===== src/rtl/opb_arb_pkg.sv =====
// Shared types and helpers for the OPB master arbiter and its round-robin picker.
package opb_arb_pkg;

  // Arbiter FSM states.
  typedef enum logic [1:0] {
    IDLE    = 2'd0,
    GRANTED = 2'd1,
    BUSY    = 2'd2
  } arb_state_e;

  // Counter widths cover the largest legal TIMEOUT_CYCLES / GRANT_WAIT values.
  localparam int TOUT_CNT_W = 8;
  localparam int WAIT_CNT_W = 8;

  // Ceiling log2 for elaboration-time width calculation.
  function automatic int clog2(input int value);
    int result;
    result = 0;
    for (int i = 0; i < 31; i++) begin
      if ((32'sd1 <<< i) < value) begin
        result = i + 1;
      end else begin
        result = result;
      end
    end
    return result;
  endfunction

endpackage


===== src/rtl/opb_rr_pick.sv =====
// Combinational round-robin picker: the first requester after 'last'
// (wrapping modulo N) wins. Reusable by any arbiter with an index register.
module opb_rr_pick #(
  parameter int N     = 2,
  parameter int IDX_W = 1
) (
  input  logic [N-1:0]     req,
  input  logic [IDX_W-1:0] last,
  output logic [IDX_W-1:0] winner,
  output logic             valid
);

  logic [IDX_W-1:0] idx_s;

  // Scan from the farthest offset to the nearest so the nearest requester overrides.
  always_comb begin
    winner = last;
    valid  = 1'b0;
    idx_s  = last;
    for (int k = N; k >= 1; k--) begin
      idx_s = IDX_W'((int'(last) + k) % N);
      if (req[idx_s]) begin
        winner = idx_s;
        valid  = 1'b1;
      end else begin
        winner = winner;
        valid  = valid;
      end
    end
  end

endmodule


===== src/rtl/opb_master_arbiter.sv =====
// Round-robin OPB master arbiter with bus-lock, grant-wait withdrawal and
// a per-transfer bus timeout monitor. No parking: idle bus means no grant.
module opb_master_arbiter
  import opb_arb_pkg::*;
#(
  parameter  int NUM_MASTERS    = 2,
  parameter  int TIMEOUT_CYCLES = 16,
  parameter  int GRANT_WAIT     = 8,
  localparam int IDX_W          = (clog2(NUM_MASTERS) < 1) ? 1 : clog2(NUM_MASTERS)
) (
  input  logic                   OPB_Clk,
  input  logic                   OPB_Rst_n,
  input  logic [NUM_MASTERS-1:0] M_request,
  input  logic [NUM_MASTERS-1:0] M_busLock,
  input  logic [NUM_MASTERS-1:0] M_select,
  input  logic                   OPB_xferAck,
  input  logic                   OPB_errAck,
  input  logic                   OPB_retry,
  input  logic                   OPB_toutSup,
  output logic [NUM_MASTERS-1:0] OPB_MGrant,
  output logic                   OPB_select,
  output logic                   OPB_timeout,
  output logic [IDX_W-1:0]       cur_master
);

  localparam logic [IDX_W-1:0]       LAST_INIT = IDX_W'(NUM_MASTERS - 1);
  localparam logic [TOUT_CNT_W-1:0]  TOUT_LAST = TOUT_CNT_W'(TIMEOUT_CYCLES - 1);
  localparam logic [WAIT_CNT_W-1:0]  WAIT_LAST = WAIT_CNT_W'(GRANT_WAIT - 1);
  localparam logic [NUM_MASTERS-1:0] ONE_HOT0  = {{(NUM_MASTERS-1){1'b0}}, 1'b1};
  localparam logic [NUM_MASTERS-1:0] NO_GRANT  = {NUM_MASTERS{1'b0}};

  arb_state_e             state_r, state_s;
  logic [NUM_MASTERS-1:0] grant_r, grant_s;
  logic [IDX_W-1:0]       owner_r, owner_s;
  logic [IDX_W-1:0]       last_r, last_s;
  logic [TOUT_CNT_W-1:0]  tout_cnt_r, tout_cnt_s;
  logic [WAIT_CNT_W-1:0]  wait_cnt_r, wait_cnt_s;
  logic                   timeout_r, timeout_s;

  logic [IDX_W-1:0]       pick_idx_s;
  logic                   pick_valid_s;
  logic                   owner_sel_s;
  logic                   owner_req_s;
  logic                   owner_lock_s;
  logic                   bus_active_s;
  logic                   any_ack_s;

  opb_rr_pick #(
    .N     (NUM_MASTERS),
    .IDX_W (IDX_W)
  ) u_pick (
    .req    (M_request),
    .last   (last_r),
    .winner (pick_idx_s),
    .valid  (pick_valid_s)
  );

  // Owner-qualified views of the master inputs; only the owner's bits matter.
  always_comb begin
    owner_sel_s  = M_select[owner_r];
    owner_req_s  = M_request[owner_r];
    owner_lock_s = M_busLock[owner_r];
    bus_active_s = (state_r == GRANTED) || (state_r == BUSY);
    any_ack_s    = OPB_xferAck | OPB_errAck | OPB_retry | OPB_toutSup;
  end

  assign OPB_select  = owner_sel_s & bus_active_s;
  assign OPB_MGrant  = grant_r;
  assign OPB_timeout = timeout_r;
  assign cur_master  = owner_r;

  // Next-state, grant, round-robin pointer and counter update logic.
  always_comb begin
    state_s    = state_r;
    grant_s    = grant_r;
    owner_s    = owner_r;
    last_s     = last_r;
    tout_cnt_s = tout_cnt_r;
    wait_cnt_s = wait_cnt_r;
    timeout_s  = 1'b0;
    case (state_r)
      IDLE: begin
        if (pick_valid_s) begin
          state_s    = GRANTED;
          grant_s    = ONE_HOT0 << pick_idx_s;
          owner_s    = pick_idx_s;
          wait_cnt_s = {WAIT_CNT_W{1'b0}};
        end else begin
          grant_s = NO_GRANT;
        end
      end
      GRANTED: begin
        if (owner_sel_s) begin
          state_s    = BUSY;
          tout_cnt_s = {TOUT_CNT_W{1'b0}};
        end else if (!owner_req_s) begin
          state_s = IDLE;
          grant_s = NO_GRANT;
        end else if (wait_cnt_r == WAIT_LAST) begin
          // Owner never selected: release and rotate so others are not starved.
          state_s = IDLE;
          grant_s = NO_GRANT;
          last_s  = owner_r;
        end else begin
          wait_cnt_s = wait_cnt_r + 8'd1;
        end
      end
      BUSY: begin
        if (!owner_sel_s) begin
          tout_cnt_s = {TOUT_CNT_W{1'b0}};
          if (owner_lock_s) begin
            // Locked owner keeps the bus for its next transfer without arbitration.
            state_s    = GRANTED;
            wait_cnt_s = {WAIT_CNT_W{1'b0}};
          end else begin
            state_s = IDLE;
            grant_s = NO_GRANT;
            last_s  = owner_r;
          end
        end else if (any_ack_s) begin
          // Ack takes priority over a terminal count in the same cycle.
          tout_cnt_s = {TOUT_CNT_W{1'b0}};
        end else if (tout_cnt_r == TOUT_LAST) begin
          timeout_s  = 1'b1;
          tout_cnt_s = {TOUT_CNT_W{1'b0}};
        end else begin
          tout_cnt_s = tout_cnt_r + 8'd1;
        end
      end
      default: begin
        state_s = IDLE;
        grant_s = NO_GRANT;
      end
    endcase
  end

  // State and output registers with synchronous active-low reset.
  always_ff @(posedge OPB_Clk) begin
    if (!OPB_Rst_n) begin
      state_r    <= IDLE;
      grant_r    <= NO_GRANT;
      owner_r    <= LAST_INIT;
      last_r     <= LAST_INIT;
      tout_cnt_r <= {TOUT_CNT_W{1'b0}};
      wait_cnt_r <= {WAIT_CNT_W{1'b0}};
      timeout_r  <= 1'b0;
    end else begin
      state_r    <= state_s;
      grant_r    <= grant_s;
      owner_r    <= owner_s;
      last_r     <= last_s;
      tout_cnt_r <= tout_cnt_s;
      wait_cnt_r <= wait_cnt_s;
      timeout_r  <= timeout_s;
    end
  end

endmodule

===== config.mk =====
export PLATFORM = ihp-sg13g2
export DESIGN_NAME = opb_master_arbiter
export DESIGN_NICKNAME = d
export VERILOG_FILES = /design/src/rtl/opb_arb_pkg.sv /design/src/rtl/opb_rr_pick.sv /design/src/rtl/opb_master_arbiter.sv
export SDC_FILE = /design/constraint.sdc
export NUM_CORES = 1
export LEC_CHECK = 0
export BUFFER_PORTS_ARGS = -buffer_cell sg13g2_buf_4
export CORE_MARGIN = 24
export CORE_UTILIZATION = 45
export CTS_CLUSTER_DIAMETER = 80
export DETAILED_ROUTE_END_ITERATION = 7
export PLACE_DENSITY = 0.65
export SLEW_MARGIN = 10
export SYNTH_ARGS = -nofsm -noshare
export SYNTH_HDL_FRONTEND = slang
export SYNTH_HIERARCHICAL = 1
export SYNTH_SLANG_ARGS = --single-unit

===== constraint.sdc =====
create_clock -name OPB_Clk -period 1.5 [get_ports OPB_Clk]
set_input_delay 0.45 -clock OPB_Clk [delete_from_list [all_inputs] [get_ports OPB_Clk]]
set_output_delay 0.45 -clock OPB_Clk [all_outputs]
set_load 0.02 [all_outputs]

# Yosys cells after proc, flatten, opt, wreduce, memory -nomap -nowiden
# Cells that the tools add are included.
[word_totals]
regBits = 23
in_bits = 12
out_inout_bits = 5
elab_cells = 93
[op_classes]
add_sub_neg = 4
magnitude_cmp = 3
eq_ne = 15
shift = 1
muxes = 45
n_bitwise = 7
reduce_logical = 11
[ops]
columns = ["cell", "count"]
rows = [
  ["$mux 8", 10],
  ["$pmux 8 s3", 1],
  ["$mux 1", 21],
  ["$mux 2", 9],
  ["$add 8x1->8 const B", 2],
  ["$ne 2x2->1 const B", 8],
  ["$pmux 8 s2", 1],
  ["$pmux 2 s3", 2],
  ["$eq 8x3->1 const B", 1],
  ["$eq 8x4->1 const B", 1],
  ["$reduce_and 7->1", 1],
  ["$lt 1x2->1 const B", 3],
  ["$reduce_and 6->1", 1],
  ["$ne 4x3->1 const B", 1],
  ["$reduce_and 2->1", 2],
  ["$reduce_and 4->1", 1],
  ["$reduce_or 4->1", 1],
  ["$ne 3x2->1 const B", 1],
  ["$not 1->1", 3],
  ["$or 1x1->1", 3],
  ["$reduce_and 3->1", 1],
  ["$reduce_bool 3->1", 1],
  ["$add 1x1->1 const B", 2],
  ["$eq 2x1->1 const B", 1],
  ["8 further kinds", 8],
]

# Depth between registers and ports, before layout
# Gate-level depths: netlist (run 1).
[depth]
ltp_word = 8
mapped_depth = 7
mapped_depth_nobuf = 6

# Modules after synthesis
# Netlist (run 1), hierarchy kept.
[by_module_without_submodules]
columns = ["module", "instances", "cells_per_inst", "area_per_inst_um2", "seq_area_each_um2"]
rows = [
  ["opb_master_arbiter", 1, 145, 2371.3, 1126.7],
  ["opb_rr_pick", 1, 3, 32.7, 0.0],
]

# Worst setup path after synthesis (run 1)
# OpenSTA, ideal clock, no wires.
[synth_path]
path_kind = "input to register"
from = "input M_request[0]"
to = "register wait_cnt_r[2]"
setup_time_ns = 0.127
t_arrival_ns = 1.105
t_required_ns = 1.373
path_slack_ns = 0.267
stages = 6
path_buffers = 1
cell_sequence = "mux2_2 > and4_1 > a221oi_1 > buf_4 > nand3_1 > o21ai_1"
[synth_via]
elab_chain_cells = 6
elab_cells_between_ends = 11
classes_between = "eq/ne: 2; mux: 8; reduce/logical: 1"
[synth_lines]
columns = ["element", "line_no", "source"]
rows = [
  ["start, declared", "opb_master_arbiter.sv:13", "input logic [NUM_MASTERS-1:0] M_request,"],
  ["$mux 1 (not written as such) (2 in series)", "opb_rr_pick.sv:22", "if (req[idx_s]) begin"],
  ["$mux 1 (2 in series)", "opb_rr_pick.sv:22", ""],
  ["$ne 2x2->1 (no line)", "n/a", ""],
  ["$reduce_and 7->1 (no line) (*)", "n/a", ""],
  ["end signal, assigned", "opb_master_arbiter.sv:145", "wait_cnt_r <= {WAIT_CNT_W{1'b0}};"],
  ["end signal, assigned", "opb_master_arbiter.sv:153", "wait_cnt_r <= wait_cnt_s;"],
  ["end, declared", "opb_master_arbiter.sv:37", "logic [WAIT_CNT_W-1:0] wait_cnt_r, wait_cnt_s;"],
]
# Every way passes the cells marked *; elsewhere a longest branch is shown, timed or not. The select of a mux whose other input is x is not followed.
# A chain may end at the register's enable or synchronous reset.

# Worst setup path after layout (run 1)
[layout_path]
from = "register owner_r, in the netlist cur_master"
to = "output OPB_select"
[layout_via]
elab_chain_cells = 3
[layout_lines]
columns = ["element", "line_no", "source"]
rows = [
  ["start, declared", "opb_master_arbiter.sv:34", "logic [IDX_W-1:0] owner_r, owner_s;"],
  ["start signal, assigned", "opb_master_arbiter.sv:150", "owner_r <= owner_s;"],
  ["$mux 1 (not written as such) (2 in series)", "opb_master_arbiter.sv:60", "owner_sel_s = M_select[owner_r];"],
  ["$and 1x1->1", "opb_master_arbiter.sv:67", "assign OPB_select = owner_sel_s & bus_active_s;"],
  ["end, declared", "opb_master_arbiter.sv:21", "output logic OPB_select,"],
]
# No other way between the ends. The select of a mux whose other input is x is not followed.

==> run metrics, run 1 <==
Peak VDD IR=2.49 mV; Fmax=714 MHz; Avg Inst Size Synth=16.2 µm²; Setup TNS Final=0 ns; Final Setup Violations=0; RSZ-0062 raised after global routing=no; gr ovfl total=0; CTS max path bufs=2; #FFs+latches synth=23; Slew headroom=0.903; vias per inst=5.72; Core Area=4960 µm²; die height=121 µm; worst min path class=reg -> reg; Worst-Margin Slew=0.244 ns; CP Cell Sequence=buf_2 -> nand2_1 -> a22oi_1 -> buf_4; Crit-path slowest cell=dfrbpq_1; Final period util=0.934; # nets final=208; Netlist cell types=34; Pleak=143 nW; CTS tree=done; share of layout cells above drive strength 1=0.159; post-synthesis compound-gate area fraction=0.128; Post-DP Area=2790 µm²; Initial DRC Count=122; largest family of logic cells by synthesized area=simple AND/OR/NAND/NOR gates; # diodes=0; Syn Inst Count=148; antenna viol nets, final=0; H-tree Lvls=2; max-cap violations=0; routability-driven placement congestion ratio=0.484; Ys Warns=4; Reg-to-Reg End=wait_cnt_r[2]$_SDFFE_PN0P_; Buffers on Ports=16; DRT Pass-1 Iters=4; Crit path largest cell delay=0.25 ns; clk root buf=buf_4; Initial Util=0.484; critical path startpoint=cur_master$_SDFFE_PN1P_; power per cell area=433 nW/µm²; clock latency on the worst-skew pair=0.19 ns; simple-gate area share of the yosys netlist=0.285; Reg clk slew, reported paths=0.04 ns; crit path max fanout=6; dominant synthesized flop cell=dfrbpq_1; post-synthesis mux area share=0.0400; HPWL after detailed placement=3230 µm; total wire length=4010 µm; full die area=14700 µm²; XOR/XNOR Fraction of Synth Area=0.0362; Req. time, crit path=1.05 ns; largest net degree at the start of global routing=9; Critical Path Sink=OPB_select; sequential area share after synthesis=0.469; CP Launch Type=flip-flop; hold slack=0.305 ns; WS Path Type=reg -> out; # hold bufs at CTS=0; initial antenna violation count=0; via count=1115; first-pass GRT wire length=6540 µm; Tapcells=0; Overall Global Routing Usage=0.0406; vias in the first global route=1112; TritonCTS Sinks=23; CP endpoint kind=output pin; fin. max-slew vios=0; cell area after layout=2870 µm²; pins over their fanout limit=0; cts bufs inserted=5; Die X=121 µm; FF-to-FF Start=wait_cnt_r[0]$_SDFFE_PN0P_; worst clock skew=0.00504 ns; status=completed; DRC violations left=0; num ports=17; worst reg2reg path depth=6; flop2flop setup slack=0.18 ns; Mapped Area=2400 µm²; Hold Vio Cnt, Final=0; routed len/inst=20.6 µm; Synth-to-Final Area Change=19.2%; Crit path arrival time=0.95 ns; commonest non-fill, non-tap cells in the layout=dfrbpq_1, tiehi, buf_4; Core Rows=18; min Tclk post-route=1.40 ns
-- cell usage after synthesis, types with 4 or more instances --
library cell,count,area (µm²)
inv_1,6,32.7
nor4_1,4,43.5
dfrbpq_1,23,1130
nand2_1,8,58.1
nand3_1,5,45.4
nand2b_1,5,45.4
or2_1,4,36.3
and2_1,4,36.3
a21oi_1,12,109
xor2_1,5,72.6
a22oi_1,4,43.4
nor2_1,17,123
o21ai_1,11,99.8
nand4_1,5,54.4
nor3_1,5,45.4
-- final cells by class --
| class | instances | area [µm²] |
|---|---|---|
| Inverter | 6 | 32.7 |
| Tie cell | 23 | 167 |
| Timing Repair Buffer | 23 | 287 |
| Fill cell | 281 | 2100 |
| Sequential cell | 23 | 1130 |
| Multi-Input combinational cell | 114 | 1180 |
| Clock buffer | 5 | 72.6 |
| Clock inverter | 1 | 5.44 |
-- sequential cells by signal, summed over array words and instances (netlist names) --
name	count
tout_cnt_r	8
wait_cnt_r	8
OPB_MGrant	2
state_r	2
OPB_timeout	1
cur_master	1
last_r	1
-- critical path: cells and delay by family (launching register included) --
family	cells	cell delay [ns]
buf+inv	2	0.28
simple gates	1	0.09
compound gates	1	0.13
flops	1	0.25
-- how the worst min path moves through the flow --
| stage | start | endpoint | slack, ns | cells past startpoint |
|---|---|---|---|---|
| floorplan | wait_cnt_r[3]$_SDFFE_PN0P_ | wait_cnt_r[3]$_SDFFE_PN0P_ | 0.27 | 1 |
| global route | OPB_MGrant[0]$_SDFFE_PN0P_ | OPB_MGrant[0]$_SDFFE_PN0P_ | 0.33 | 2 |
| global placement | OPB_MGrant[1]$_SDFFE_PN0P_ | OPB_MGrant[1]$_SDFFE_PN0P_ | 0.29 | 2 |
| detailed placement | OPB_MGrant[1]$_SDFFE_PN0P_ | OPB_MGrant[1]$_SDFFE_PN0P_ | 0.30 | 2 |
| CTS | OPB_MGrant[0]$_SDFFE_PN0P_ | OPB_MGrant[0]$_SDFFE_PN0P_ | 0.31 | 2 |
| finish | OPB_MGrant[0]$_SDFFE_PN0P_ | OPB_MGrant[0]$_SDFFE_PN0P_ | 0.30 | 2 |
-- metrics by stage --
step                      cells  power, mW   util  worst slack [ns]
after floorplan             170      0.948      -             0.267
after global placement      189      0.990  0.561            0.0785
after detailed placement    189      0.992  0.561            0.0545
after CTS                   195       1.25  0.577            0.0578
after global routing        195       1.29  0.577           0.00174
final                       195       1.24  0.577            0.0989
-- layer usage --
| layer | global-route usage | share of wire | vias up | routed length, µm |
|---|---|---|---|---|
| Metal1 | - | - | 617 | - |
| Metal2 | 0.0991 | 0.53 | 487 | 2130 |
| Metal3 | 0.0670 | 0.45 | 11 | 1810 |
| Metal4 | 0 | 0.018 | 0 | 74 |
| Metal5 | 0 | 0 | - | 0 |
-- where the power goes --
group	internal, mW	total [mW]	switching, mW
logic	0.0628	0.138	0.0755
clock network	0.125	0.258	0.133
registers	0.837	0.845	0.00803
total	1.02	1.24	0.217
-- timing repair --
item | in CTS | in global routing
setup buffers | 0 | 0
resized for setup | 0 | 1
endpoints found under the setup margin | 0 | 1
hold endpoints to repair | 0 | 0
-- cell families after synthesis --
group,count (synthesis)
AOI/OAI and AO/OA,31
DFF,23
other,1
xor gates and xnor gates,6
buffers and inverters,10
muxes,5
and+or+nand+nor,72
Power figures use the tool's default switching activity.
==> run 2: changes to the inputs <==
- PLACE_DENSITY: 0.65 -> 0.74
==> run 2 against run 1 <==
Worst hold slack barely moved. Non-clock buffer count rose by 1. Critical endpoint unchanged. Fmax rose by 4.4%. Utilization rose by 0.11 points. Combinational power barely moved. Count of clock-buffer cells in the layout did not move. Register-to-register slack barely moved. Wire length rose by 1.3%. Global-route usage rose by 0.092 points. Sequential power barely moved.
==> run metrics, run 2 (same netlist as run 1, synthesis figures left out) <==
vias in the first global route=1191; TritonCTS Sinks=23; status=completed; first-pass GRT wire length=6810 µm; H-tree Lvls=2; Die X=121 µm; clock latency on the worst-skew pair=0.19 ns; initial antenna violation count=0; Buffers on Ports=16; Initial DRC Count=110; Slew headroom=0.908; Peak VDD IR=3.15 mV; DRC violations left=0; biggest regs=tout_cnt_r x8, wait_cnt_r x8; DRT Pass-1 Iters=4; pins over their fanout limit=0; CTS tree=done; Req. time, crit path=1.05 ns; clk root buf=buf_4; routability-driven placement congestion ratio=0.496; Setup TNS Final=0 ns; Initial Util=0.484; via count=1127; CP Launch Type=primary input; power per cell area=433 nW/µm²; Final period util=0.895; Worst-Margin Slew=0.231 ns; gr ovfl total=0; Core Rows=18; worst clock skew=0.00384 ns; min Tclk post-route=1.34 ns; worst min path class=reg -> reg; total wire length=4060 µm; Core Area=4960 µm²; Tapcells=0; max-cap violations=0; Final Setup Violations=0; antenna viol nets, final=0; Fmax=745 MHz; fin. max-slew vios=0; crit path max fanout=4; CP endpoint kind=output pin; commonest non-fill, non-tap cells in the layout=dfrbpq_1, tiehi, buf_4; full die area=14700 µm²; HPWL after detailed placement=3260 µm; Overall Global Routing Usage=0.0415; # hold bufs at CTS=0; # diodes=0; Crit path arrival time=0.89 ns; Reg clk slew, reported paths=0.05 ns; hold slack=0.305 ns; # nets final=209; Hold Vio Cnt, Final=0; die height=121 µm; routed len/inst=20.7 µm; Total Power=1.24 mW; vias per inst=5.75; RSZ-0062 raised after global routing=no; Pleak=144 nW; flop2flop setup slack=0.17 ns; num ports=17; CTS max path bufs=2; cts bufs inserted=5; largest net degree at the start of global routing=9; Synth-to-Final Area Change=19.5%; share of layout cells above drive strength 1=0.153; WS Path Type=in -> out
run 2: cell count changes in the layout (fill, tap and decap cells not counted), sizes merged:
cell	before	now
buf	28	29
run 2: what timing repair did:
item	4_1_cts	5_1_grt
resized for setup	0	0
setup buffers	0	1
setup endpoints to repair	0	2
run 2: per-layer routing:
| layer | routed length [µm] | up-vias | track usage |
|---|---|---|---|
| Metal5 | 0 | - | 0 |
| Metal4 | 102 | 0 | 0 |
| Metal3 | 1760 | 27 | 0.0640 |
| Metal2 | 2200 | 478 | 0.107 |
| Metal1 | - | 622 | - |
run 2: power breakdown:
group | switching, mW | internal, mW
Sequential | 0.00826 | 0.836
Combinational | 0.0758 | 0.0623
Clock | 0.137 | 0.125
run 2: final cells by class:
cell class,instances,area [µm²]
Fill cell,267,2090
Timing Repair Buffer,24,292
Sequential cell,23,1130
Multi-Input combinational cell,114,1180
Inverter,6,32.7
Clock buffer,5,72.6
Tie cell,23,167
Clock inverter,1,5.44
run 2: worst paths after layout:
kind / from / endpoint / cells after the start
worst min-delay path: OPB_MGrant[1]$_SDFFE_PN0P_ / OPB_MGrant[1]$_SDFFE_PN0P_ / 2
worst min register to register: OPB_MGrant[1]$_SDFFE_PN0P_ / OPB_MGrant[1]$_SDFFE_PN0P_ / 2
worst max-delay path: M_select[0] / OPB_select / 4
worst max register to register: wait_cnt_r[0]$_SDFFE_PN0P_ / wait_cnt_r[2]$_SDFFE_PN0P_ / 6
run 2: metrics by stage:
stage	instances	utilization	area (µm²)	setup slack [ns]
after global routing	196	0.579	2870	0.0276
after CTS	195	0.577	2860	0.141
after detailed placement	189	0.561	2790	0.0230
after floorplan	170	-	2560	0.267
final	196	0.579	2870	0.158
after global placement	189	0.561	2790	0.0669
run 2: worst max-delay path: stages:
cell      delay [ns]
buf_4           0.07
nand2b_1        0.09
a22oi_1         0.14
buf_4           0.14
==> run 3: changes to the inputs <==
- ABC_AREA: unset -> 1
==> run 3 against run 2 <==
Register-to-register slack improved by 0.06 ns. Sequential share of layout area down 1.4 points. Clock skew decreased by 0.0015 ns. Worst setup slack worse by 0.042 ns. Critical path type is now reg -> out. Global-route usage barely moved. Final cell count rose by 19%. Die area grew 1.7%.
==> run metrics, run 3 <==
via count=1222; Synth-to-Final Area Change=20.4%; antenna viol nets, final=0; DRT Pass-1 Iters=4; Pleak=137 nW; Req. time, crit path=1.05 ns; die height=122 µm; post-synth top area share=0.456; most frequent cell after synthesis=nand2_1; RSZ-0062 raised after global routing=no; Initial Util=0.492; biggest regs=tout_cnt_r x8, wait_cnt_r x8; gr ovfl total=0; leading area contributor after synthesis=dfrbpq_1; # hold bufs at CTS=0; max-cap violations=0; full die area=14900 µm²; worst min path class=reg -> reg; CTS tree=done; CTS max path bufs=2; Setup TNS Final=0 ns; cts bufs inserted=5; dominant synthesized flop cell=dfrbpq_1; Final Setup Violations=0; Crit path arrival time=0.93 ns; sequential area share after synthesis=0.456; pins over their fanout limit=0; multi-input logic area=1220 µm²; CP Launch Type=flip-flop; Slew headroom=0.883; CP endpoint kind=output pin; Netlist cell types=22; Avg Inst Size Synth=13.4 µm²; Initial DRC Count=52; FF/Latch Area=1130 µm²; crit path max fanout=4; Core Rows=18; min Tclk post-route=1.38 ns; # nets final=246; commonest non-fill, non-tap cells in the layout=nand2_1, nor2_1, dfrbpq_1, tiehi, buf_4; Tapcells=0; clock latency on the worst-skew pair=0.19 ns; Worst-Margin Slew=0.294 ns; TritonCTS Sinks=23; initial antenna violation count=0; routability-driven placement congestion ratio=0.493; Mapped Area=2470 µm²; Core Area=5030 µm²; HPWL after detailed placement=3150 µm; worst clock skew=0.00236 ns; Final period util=0.923; top post-synthesis cells by count=nand2_1, nor2_1, dfrbpq_1; # diodes=0; share of layout cells above drive strength 1=0.176; first-pass GRT wire length=6820 µm; Ys Warns=4; status=completed; num ports=17; fin. max-slew vios=0; Peak VDD IR=4.44 mV; Synth area leaders=dfrbpq_1, nand2_1, nor2_1; H-tree Lvls=2; routed len/inst=17.3 µm; Syn Inst Count=185; total wire length=4020 µm; WS Path Type=reg -> out; Hold Vio Cnt, Final=0; vias per inst=5.24; Fmax=722 MHz; #FFs+latches synth=23; Total Power=1.38 mW; Overall Global Routing Usage=0.0412; Buffers on Ports=16; Die X=122 µm; Reg clk slew, reported paths=0.04 ns; DRC violations left=0; commonest non-fill, non-tap cell in the layout=nand2_1; power per cell area=464 nW/µm²; clk root buf=buf_4; vias in the first global route=1241; largest net degree at the start of global routing=9; fillers=298
[run 3: cell types whose count changed after synthesis, sizes merged, moves of 9 or more]
cell   before  now
nand2       8   43
nor2       18   34
inv         6   17
nand3       5   14
[run 3: power by group]
group          internal (mW)  total [mW]  switching (mW)
Sequential             0.860       0.882          0.0220
Combinational         0.0939       0.247           0.153
Clock                  0.125       0.252           0.127
Total                   1.08        1.38           0.303
[run 3: what timing repair did]
action | CTS | global route
gates cloned | 0 | 0
setup buffers | 1 | 0
endpoints found under the setup margin | 1 | 1
endpoints found under the hold margin | 0 | 0
gates resized for setup | 0 | 1
pin swaps | 1 | 0
[run 3: through the flow]
step | area [µm²] | utilization | cells | hold slack, ns | setup WS, ns
2_1_floorplan | 2630 | - | 207 | 0.281 | 0.284
3_3_place_gp | 2890 | 0.574 | 226 | 0.297 | 0.145
3_5_place_dp | 2890 | 0.574 | 226 | 0.300 | 0.138
4_1_cts | 2970 | 0.591 | 233 | 0.314 | 0.0652
5_1_grt | 2980 | 0.592 | 233 | 0.322 | 0.0249
6_report | 2980 | 0.592 | 233 | 0.308 | 0.116
[run 3: cell families (layout without fill, tap and decap cells)]
logic type             count (synthesis)  after routing  share of synthesized area
AND/OR/NAND/NOR                      121            121                      0.407
flip-flops                            23             23                      0.456
AO/OA/AOI/OAI                         20             20                     0.0734
buffers and inverters                 18             44                     0.0492
XOR/XNOR                               2              2                     0.0117
other                                  1             23                    0.00293
[run 3: layout make-up]
class	count	area share
multi-input combinational	143	0.411
sequential	23	0.378
timing repair buffer	21	0.0902
tie	23	0.0561
inverter	17	0.0384
clock buffer	5	0.0244
clock inverter	1	0.00183
[run 3: final timing paths]
path	to	startpoint	cells past startpoint	slack, ns
worst max-delay path	OPB_select	state_r[1]$_SDFFE_PN0P_	5	0.12
worst min-delay path	OPB_MGrant[0]$_SDFFE_PN0P_	OPB_MGrant[0]$_SDFFE_PN0P_	2	0.31
worst max register to register	wait_cnt_r[6]$_SDFFE_PN0P_	state_r[0]$_SDFFE_PN0P_	10	0.23
worst min register to register	OPB_MGrant[0]$_SDFFE_PN0P_	OPB_MGrant[0]$_SDFFE_PN0P_	2	0.31
[run 3: metal layers]
metal   GRT usage  wire (µm)  up-vias
Metal1          -          -      682
Metal4          0         66        0
Metal5          0          0        -
Metal3     0.0680       1730       13
Metal2      0.101       2220      527
[run 3: critical path, cell delays in order, from the launching register on]
cell and delay, ns:
dfrbpq_1 0.24, inv_4 0.05, nor2_1 0.13, inv_1 0.12
a21oi_2 0.10, buf_4 0.12
